### config.mk
export PLATFORM = ihp-sg13g2
export DESIGN_NAME = tty_display_ctrl_flat
export DESIGN_NICKNAME = d
export VERILOG_FILES = /design/src/rtl/tty_display_if.sv /design/src/rtl/tty_display_ctrl.sv /design/src/flat_wrapper.sv
export SDC_FILE = /design/constraint.sdc
export NUM_CORES = 1
export LEC_CHECK = 0
export BUFFER_PORTS_ARGS = -buffer_cell sg13g2_buf_4
export CAP_MARGIN = 20
export CORE_ASPECT_RATIO = 1.2
export CORE_MARGIN = 24
export CORE_UTILIZATION = 50
export DETAILED_ROUTE_END_ITERATION = 8
export PLACE_DENSITY_LB_ADDON = 0.3
export SLEW_MARGIN = 20
export SYNTH_ARGS = -nofsm -noshare
export SYNTH_HDL_FRONTEND = slang
export SYNTH_SLANG_ARGS = --single-unit
### constraint.sdc
create_clock -name clk -period 5 [get_ports clk]
set_input_delay 1 -clock clk [delete_from_list [all_inputs] [get_ports clk]]
set_output_delay 1 -clock clk [all_outputs]
set_load 0.02 [all_outputs]
### src/rtl/tty_display_if.sv
// Bundle between the IO block and the TTY display controller: character handshake,
// frame-buffer write port and the cursor/scroll status the video side needs.
interface tty_display_if #(
    parameter int ADDR_W = 11
);
    logic [6:0]        TTY_data;
    logic              TTY_en;
    logic              TTY_clear;
    logic              TTY_ready;
    logic              fb_we;
    logic [ADDR_W-1:0] fb_addr;
    logic [6:0]        fb_data;
    logic [5:0]        cursor_col;
    logic [4:0]        cursor_row;
    logic [4:0]        top_row;

    modport master (
        output TTY_data, TTY_en, TTY_clear,
        input  TTY_ready, fb_we, fb_addr, fb_data, cursor_col, cursor_row, top_row
    );

    modport slave (
        input  TTY_data, TTY_en, TTY_clear,
        output TTY_ready, fb_we, fb_addr, fb_data, cursor_col, cursor_row, top_row
    );
endinterface

### src/rtl/tty_display_ctrl.sv
// TTY responder: turns ASCII strobes into frame-buffer writes, tracks the cursor and scrolls by
// rotating top_row. Backspace handling is compiled in when TTY_BACKSPACE_EN is defined.
module tty_display_ctrl #(
    parameter int         COLS   = 40,
    parameter int         ROWS   = 30,
    parameter int         ADDR_W = 11,
    parameter logic [6:0] BLANK  = 7'h20
) (
    input logic          clk,
    input logic          reset,
    tty_display_if.slave bus
);
    localparam logic [5:0]        LAST_COL  = 6'(COLS - 1);
    localparam logic [4:0]        LAST_ROW  = 5'(ROWS - 1);
    localparam logic [5:0]        ROWS_W6   = 6'(ROWS);
    localparam logic [ADDR_W-1:0] LAST_CELL = ADDR_W'(COLS * ROWS - 1);
    localparam logic [ADDR_W-1:0] LAST_SCRL = ADDR_W'(COLS - 1);

    typedef enum logic [1:0] {S_IDLE, S_WRITE, S_SCROLL, S_CLEAR} state_t;

    state_t            state, state_n;
    logic [5:0]        col, col_n;
    logic [4:0]        row, row_n;
    logic [4:0]        top, top_n;
    logic [ADDR_W-1:0] sweep, sweep_n;
    logic [6:0]        char_q;

    logic              we;
    logic [5:0]        wr_col;
    logic [4:0]        wr_row;
    logic [6:0]        wr_data;
    logic [5:0]        row_sum;
    logic [5:0]        phys_row;
    logic [4:0]        top_inc;
    logic              is_print;
    logic              is_lf;
    logic              is_cr;
`ifdef TTY_BACKSPACE_EN
    logic              is_bs;
    assign is_bs    = (char_q == 7'h08);
`endif

    assign is_print = (char_q >= 7'h20) && (char_q != 7'h7F);
    assign is_lf    = (char_q == 7'h0A);
    assign is_cr    = (char_q == 7'h0D);
    assign top_inc  = (top == LAST_ROW) ? 5'd0 : top + 5'd1;

    always_ff @(posedge clk) begin
        if (reset) begin
            state  <= S_CLEAR;
            col    <= '0;
            row    <= '0;
            top    <= '0;
            sweep  <= '0;
            char_q <= BLANK;
        end else begin
            state <= state_n;
            col   <= col_n;
            row   <= row_n;
            top   <= top_n;
            sweep <= sweep_n;
            if (state == S_IDLE && bus.TTY_en)
                char_q <= bus.TTY_data;
        end
    end

    // The write position defaults to the cursor; SCROLL and backspace redirect it.
    always_comb begin
        state_n = state;
        col_n   = col;
        row_n   = row;
        top_n   = top;
        sweep_n = sweep;
        we      = 1'b0;
        wr_col  = col;
        wr_row  = row;
        wr_data = BLANK;

        case (state)
            S_IDLE: begin
                if (bus.TTY_en)
                    state_n = S_WRITE;
            end
            S_WRITE: begin
                state_n = S_IDLE;
                if (is_print) begin
                    we      = 1'b1;
                    wr_data = char_q;
                    if (col == LAST_COL) begin
                        col_n = '0;
                        if (row == LAST_ROW) begin
                            top_n   = top_inc;
                            sweep_n = '0;
                            state_n = S_SCROLL;
                        end else begin
                            row_n = row + 5'd1;
                        end
                    end else begin
                        col_n = col + 6'd1;
                    end
                end else if (is_lf) begin
                    col_n = '0;
                    if (row == LAST_ROW) begin
                        top_n   = top_inc;
                        sweep_n = '0;
                        state_n = S_SCROLL;
                    end else begin
                        row_n = row + 5'd1;
                    end
                end else if (is_cr) begin
                    col_n = '0;
                end
`ifdef TTY_BACKSPACE_EN
                else if (is_bs) begin
                    if (col != 6'd0) begin
                        col_n  = col - 6'd1;
                        wr_col = col - 6'd1;
                        we     = 1'b1;
                    end else if (row != 5'd0) begin
                        col_n  = LAST_COL;
                        row_n  = row - 5'd1;
                        wr_col = LAST_COL;
                        wr_row = row - 5'd1;
                        we     = 1'b1;
                    end
                end
`endif
            end
            S_SCROLL: begin
                // top_row already advanced, so the cursor row is the new bottom physical row.
                we     = 1'b1;
                wr_col = 6'(sweep);
                if (sweep == LAST_SCRL) begin
                    sweep_n = '0;
                    state_n = S_IDLE;
                end else begin
                    sweep_n = sweep + ADDR_W'(1);
                end
            end
            S_CLEAR: begin
                we = 1'b1;
                if (sweep == LAST_CELL) begin
                    sweep_n = '0;
                    state_n = S_IDLE;
                end else begin
                    sweep_n = sweep + ADDR_W'(1);
                end
            end
            default: state_n = S_CLEAR;
        endcase

        if (bus.TTY_clear) begin
            state_n = S_CLEAR;
            col_n   = '0;
            row_n   = '0;
            top_n   = '0;
            sweep_n = '0;
        end
    end

    // Modular row add by conditional subtract keeps fb_addr inside the COLS*ROWS window.
    always_comb begin
        row_sum  = {1'b0, top} + {1'b0, wr_row};
        phys_row = (row_sum >= ROWS_W6) ? row_sum - ROWS_W6 : row_sum;
    end

    assign bus.fb_addr    = (state == S_CLEAR) ? sweep
                          : ADDR_W'(int'(phys_row) * COLS + int'(wr_col));
    assign bus.fb_we      = we & ~reset;
    assign bus.fb_data    = wr_data;
    assign bus.TTY_ready  = (state == S_IDLE) & ~reset;
    assign bus.cursor_col = col;
    assign bus.cursor_row = row;
    assign bus.top_row    = top;
endmodule

### src/flat_wrapper.sv
// flat-port wrapper written by rule: the top's interface ports become plain ports
module tty_display_ctrl_flat 
#(
    parameter int         COLS   = 40,
    parameter int         ROWS   = 30,
    parameter int         ADDR_W = 11,
    parameter logic [6:0] BLANK  = 7'h20
)
  (clk, reset, bus_TTY_data, bus_TTY_en, bus_TTY_clear, bus_TTY_ready, bus_fb_we, bus_fb_addr, bus_fb_data, bus_cursor_col, bus_cursor_row, bus_top_row);
  tty_display_if #(.ADDR_W(ADDR_W)) bus_i ();
  input logic clk;
  input logic reset;
  input wire logic [$bits(bus_i.TTY_data)-1:0] bus_TTY_data;
  input wire logic [$bits(bus_i.TTY_en)-1:0] bus_TTY_en;
  input wire logic [$bits(bus_i.TTY_clear)-1:0] bus_TTY_clear;
  output wire logic [$bits(bus_i.TTY_ready)-1:0] bus_TTY_ready;
  output wire logic [$bits(bus_i.fb_we)-1:0] bus_fb_we;
  output wire logic [$bits(bus_i.fb_addr)-1:0] bus_fb_addr;
  output wire logic [$bits(bus_i.fb_data)-1:0] bus_fb_data;
  output wire logic [$bits(bus_i.cursor_col)-1:0] bus_cursor_col;
  output wire logic [$bits(bus_i.cursor_row)-1:0] bus_cursor_row;
  output wire logic [$bits(bus_i.top_row)-1:0] bus_top_row;
  assign bus_i.TTY_data = bus_TTY_data;
  assign bus_i.TTY_en = bus_TTY_en;
  assign bus_i.TTY_clear = bus_TTY_clear;
  assign bus_TTY_ready = bus_i.TTY_ready;
  assign bus_fb_we = bus_i.fb_we;
  assign bus_fb_addr = bus_i.fb_addr;
  assign bus_fb_data = bus_i.fb_data;
  assign bus_cursor_col = bus_i.cursor_col;
  assign bus_cursor_row = bus_i.cursor_row;
  assign bus_top_row = bus_i.top_row;
  tty_display_ctrl #(.COLS(COLS), .ROWS(ROWS), .ADDR_W(ADDR_W), .BLANK(BLANK)) u_core (.clk(clk), .reset(reset), .bus(bus_i));
endmodule
==> results.cfg, run 1 <==
[run_status]
outcome = complete, no violations

[global_routing]
antenna_found_initial = 0
grt_max_degree = 9
grt_pass1_vias = 3602
grt-ovfl-total = 0
grt_pass1_wl_um = 22500
grt_use_total = 0.0713

[flow_run]
max_cap_violations = 0

[synth]
syn_area_per_cell_sq_um = 12.6
synth_warnings = 1
synth_comb_area_leader = simple AND/OR/NAND/NOR gates
synth_compound_area_frac = 0.198
synth_xor_area_frac = 0.0625
synthFlopType = dfrbpq_1
ys_seq_elements = 36
synth-simple-area-share = 0.350
muxShareOfSynthArea = 0.0257
yosysUniqueCellTypes = 37
syn_area_sq_um = 6510
yosysSeqAreaShare = 0.271
syn_inst = 517

[critical_path]
r2r_start = u_core.bus.cursor_row[2]
worstSetupPathType = reg -> out
critPathArrivalTime_ns = 2.55
slowest_delay_ns = 0.26
slowest_stage = o21ai_1
worst-path-max-fanout = 8
crit_required_ns = 4.00
path_delay_family = compound AO/OA/AOI/OAI gates
reg2regPathDepth = 9
crit_path_end_kind = output port
path_cells = a22oi_1, o21ai_1, buf_1, a22oi_1, nor3_2, a21oi_1, a221oi_1, xnor2_1, or3_2, o21ai_1, a21o_1, buf_4
cp-start-kind = flop
r2r_end = u_core.bus.top_row[4]
crit_start = u_core.bus.top_row[1]
cp_num_buf_inv = 2
rrSetupSlack_ns = 3.15

[timing]
slew_viol_final = 0
finalSetupViolCount = 0
slew_headroom = 0.819
fmax_ghz = 0.281
rsz0062_at_grt = no
period_needed_ns = 3.55
fanout_violations = 0
tightest_slew_ns = 0.455
hold_viol_final = 0
post-route-period-util = 0.711
tns_ns = 0
fin_skew_ns = 0.00551

[placed_design]
portBuffers = 46
placed_area_sq_um = 7160
place_congestion = 0.509
dp_hpwl_um = 11400

[floorplanning]
die_x_um = 152
start_util = 0.519
core_sq_um = 12500
nWellTaps = 0
rows = 32
io_pins = 47
die_height_um = 173
die_area_sq_um = 26300

[clock_tree]
h-tree-depth = 3
cts_root_buf = buf_4
clk_pin_slew_ns = 0.04
clkLatencyLatePin_ns = 0.22
clockBufferDepth = 2
cts_hold_buf = 0
cts_buffers = 9
clock_sinks = 36
cts_tree = built
cts-resized-gates = 0
cts_setup_buffers = 0

[pwr]
leakage_nw = 350
finalPower_mw = 0.540
ir_drop_v = 0.000873
p_per_area_nw_per_um2 = 73.8

[detailed_routing]
drtAntennaViolNets = 0
first_iter_violations = 371
viasPerCell = 6.37
first_pass_iters = 4
wl_um = 13900
wl_per_cell_um = 23.3
drc_errors = 0
num_vias = 3812

[hold_path]
worstHoldStart = u_core.char_q[4]
holdPathEnd = u_core.char_q[4]
hold_depth = 2
hp-class = reg -> reg

[finish]
drive_above_1_share = 0.114
diodes = 0
area_growth_pct = 12.4
final_common_cell = nand2_1
final_cell_mix = nand2_1, a21oi_1, buf_4
final_util = 0.583
nets = 607
design_area_sq_um = 7310
## Yosys cell counts, drive strengths merged, types with 9 or more instances
library cell / count / area (sq um)
a21oi: 57 / 528
dfrbpq: 36 / 1760
nor2b: 12 / 109
nor4: 10 / 109
nor2: 54 / 403
a22oi: 13 / 141
nor3: 16 / 167
mux2: 9 / 167
inv: 18 / 99.8
buf: 44 / 494
nand4: 11 / 120
and2: 28 / 254
xnor2: 20 / 290
nand2: 56 / 406
nand3: 25 / 227
o21ai: 38 / 345
a221oi: 13 / 189
nand3b: 11 / 140
## metrics by stage
step                      cells  setup slack, ns  hold WS (ns)
after global placement      585             1.83         0.318
after global routing        598             1.19         0.354
after detailed placement    585             1.74         0.322
after CTS                   598             1.48         0.335
final                       598             1.45         0.331
after floorplan             552             2.03         0.295
## state kept, by name, indices dropped and copies added, names as in the netlist
name / flops
u_core.bus.top_row: 5
u_core.char_q: 7
u_core.bus.cursor_row: 5
u_core.sweep: 11
u_core.bus.cursor_col: 6
u_core.state: 2
## report_power, final
group          switching [mW]  internal (mW)
Combinational         0.00810        0.00607
Clock                  0.0705         0.0684
Sequential           0.000690          0.386
## cell type report
class	count	area, sq um
clock buffer	9	131
clock inverter	4	21.8
fill	752	5230
inverter	18	99.8
multi-input combinational	418	4140
sequential	36	1760
tie	36	261
timing repair buffer	77	893
## worst min-delay path, delay by kind of cell, from the launching register on
family / cells / cell delay, ns
DFF: 1 / 0.20
AOI/OAI and AO/OA: 1 / 0.05
and+or+nand+nor: 1 / 0.04
## worst max path at each step
stage	depth (start not counted)	end	slack [ns]
global placement	13	bus_fb_addr[9]	1.83
global route	12	bus_fb_addr[8]	1.19
detailed placement	12	bus_fb_addr[9]	1.74
floorplan	12	bus_fb_addr[9]	2.03
finish	12	bus_fb_addr[9]	1.45
CTS	12	bus_fb_addr[9]	1.48
## routing by layer
| metal | vias to the layer above | GRT usage | routed length (um) |
|---|---|---|---|
| Metal1 | 1956 | - | - |
| Metal2 | 1703 | 0.203 | 7790 |
| Metal3 | 153 | 0.0940 | 5350 |
| Metal4 | 0 | 0.000679 | 779 |
| Metal5 | - | 0 | 0 |
## logic make-up (layout without fill, tap and decap cells)
logic type	after synthesis	count (layout)
xor+xnor	28	28
mux	9	9
compound gates	128	128
simple gates	253	253
other cells	1	36
flops	36	36
buf+inv	62	108
Note: power is estimated with default switching activity, not from simulation.
==> run 2, diff against run 1 <==
==> constraint.sdc (replaced) <==
create_clock -name clk -period 3.6 [get_ports clk]
set_input_delay 0.72 -clock clk [delete_from_list [all_inputs] [get_ports clk]]
set_output_delay 0.72 -clock clk [all_outputs]
set_load 0.02 [all_outputs]
==> run 2 against run 1 <==
Hold slack improved by 0.0049 ns. Power increased by 39%. Clock power increased by 40%. Largest power group unchanged. Setup slack got worse by 1.2 ns. First-iteration DRC count decreased by 8.1%. Register-to-register slack got worse by 1.5 ns. Via count increased by 0.39%. Global-route usage about the same. Non-clock buffer count increased by 5. Sequential share of layout area decreased by 0.13 points. Cell area increased by 0.52%. Sequential cell count unchanged.
==> results.cfg, run 2 (same netlist as run 1, synthesis figures left out) <==
[clock_tree]
cts-resized-gates = 0
clockBufferDepth = 2
cts_hold_buf = 0
cts_buffers = 9
clock_sinks = 36
h-tree-depth = 3
cts_tree = built
clkLatencyLatePin_ns = 0.23
clk_pin_slew_ns = 0.05
cts_root_buf = buf_4

[critical_path]
cp_num_buf_inv = 2
slowest_stage = a221oi_1
r2r_end = u_core.bus.top_row[4]
r2r_start = u_core.bus.cursor_row[2]
path_delay_family = compound AO/OA/AOI/OAI gates
rrSetupSlack_ns = 1.65
critPathArrivalTime_ns = 2.63
worst-path-max-fanout = 8
path_cells = buf_1, xnor2_1, o21ai_1, and2_1, a221oi_1, nor2_2, a221oi_1, xnor2_1, or3_2, o21ai_1, a21o_1, buf_4
reg2regPathDepth = 9
crit_path_end_kind = output port
cp-start-kind = flop
crit_required_ns = 2.88
worstSetupPathDepth = 12
slowest_delay_ns = 0.30
worstSetupPathType = reg -> out

[timing]
fin_skew_ns = 0.00848
period_needed_ns = 3.35
slew_headroom = 0.825
slew_viol_final = 0
fmax_ghz = 0.299
fanout_violations = 0
finalSetupViolCount = 0
hold_viol_final = 0
post-route-period-util = 0.930
tightest_slew_ns = 0.439

[detailed_routing]
drtAntennaViolNets = 0
wl_per_cell_um = 23.1
first_iter_violations = 341
viasPerCell = 6.35
num_vias = 3827
first_pass_iters = 4
drc_errors = 0
wl_um = 13900

[floorplanning]
rows = 32
die_area_sq_um = 26300
nWellTaps = 0
core_sq_um = 12500
io_pins = 47
die_x_um = 152
start_util = 0.519
die_height_um = 173

[finish]
design_area_sq_um = 7350
top_register = u_core.sweep
n_fill_cell = 735
final_cell_mix = nand2_1, a21oi_1, buf_4
drive_above_1_share = 0.114
largest_register_ffs = 11
area_growth_pct = 13.0
diodes = 0
final_common_cell = nand2_1
nets = 612

[global_routing]
grt-ovfl-total = 0
grt_max_degree = 9
grt_pass1_wl_um = 22300
grt_pass1_vias = 3541
grt_use_total = 0.0708
antenna_found_initial = 0

[hold_path]
hold_depth = 2
worstHoldStart = u_core.char_q[4]
hp-class = reg -> reg
holdPathEnd = u_core.char_q[4]

[placed_design]
placed_area_sq_um = 7160
dp_hpwl_um = 11200
place_congestion = 0.509
portBuffers = 46

[pwr]
cell_internal_pwr_mw = 0.639
finalPower_mw = 0.751
ir_drop_v = 0.00243
p_sw_frac = 0.148
leakage_nw = 352
p_per_area_nw_per_um2 = 102
power_switching_mw = 0.111
seqPwrFrac = 0.715
pwr-share-comb = 0.027
p_clk_frac = 0.258

[flow_run]
max_cap_violations = 0

[run_status]
outcome = complete, no violations
-- run 2: changes by cell type in the layout (fill, tap and decap cells not counted) --
cell	change
buf_1	+4
buf_2	+1
-- run 2: worst max-delay path by stage --
stage          slack [ns]              to                startpoint
2_1_floorplan        0.91  bus_fb_addr[9]  u_core.bus.cursor_row[0]
3_3_place_gp         0.63  bus_fb_addr[9]  u_core.bus.cursor_row[0]
3_5_place_dp         0.51  bus_fb_addr[9]  u_core.bus.cursor_row[0]
4_1_cts              0.25  bus_fb_addr[9]  u_core.bus.cursor_row[0]
5_1_grt             -0.02  bus_fb_addr[9]     u_core.bus.top_row[2]
6_report             0.25  bus_fb_addr[9]     u_core.bus.top_row[2]
-- run 2: what timing repair did --
| item | in CTS | in global routing |
|---|---|---|
| setup endpoints to repair | 0 | 2 |
| endpoints found under the hold margin | 0 | 0 |
| setup buffers | 0 | 5 |
-- run 2: tightest hold or removal path, cell delays in order (launching register included) --
cell and delay (ns):
dfrbpq_1 0.20, nand2_1 0.04, a21oi_1 0.05
-- run 2: power by group through the flow --
stage | logic, mW | registers (mW) | clock network (mW)
after global routing | 0.0224 | 0.536 | 0.217
after global placement | 0.0193 | 0.543 | 0
after detailed placement | 0.0195 | 0.543 | 0
final | 0.0201 | 0.537 | 0.194
after CTS | 0.0195 | 0.537 | 0.198
after floorplan | 0.0103 | 0.543 | 0
-- run 2: routing by layer --
layer	routed length, um	share of wire	GRT usage	up-vias
Metal1	-	-	-	1965
Metal2	7900	0.57	0.200	1722
Metal3	5320	0.38	0.0930	138
Metal4	675	0.049	0.00322	2
Metal5	3	0.00022	0	-
-- run 2: cell type report --
| class | instances | area, sq um | area share |
|---|---|---|---|
| Clock buffer | 9 | 131 | 0.0178 |
| Clock inverter | 4 | 21.8 | 0.00296 |
| Inverter | 18 | 99.8 | 0.0136 |
| Multi-Input combinational cell | 418 | 4140 | 0.564 |
| Sequential cell | 36 | 1760 | 0.240 |
| Tie cell | 36 | 261 | 0.0355 |
| Timing Repair Buffer | 82 | 931 | 0.127 |
-- run 2: stage by stage --
stage | hold WS, ns | cells | util | setup TNS, ns | setup slack, ns
6_report | 0.336 | 603 | 0.586 | 0 | 0.250
5_1_grt | 0.354 | 603 | 0.586 | -0.0338 | -0.0187
4_1_cts | 0.337 | 598 | 0.583 | 0 | 0.251
3_5_place_dp | 0.323 | 585 | 0.571 | 0 | 0.515
3_3_place_gp | 0.321 | 585 | 0.571 | 0 | 0.632
2_1_floorplan | 0.295 | 552 | - | 0 | 0.913
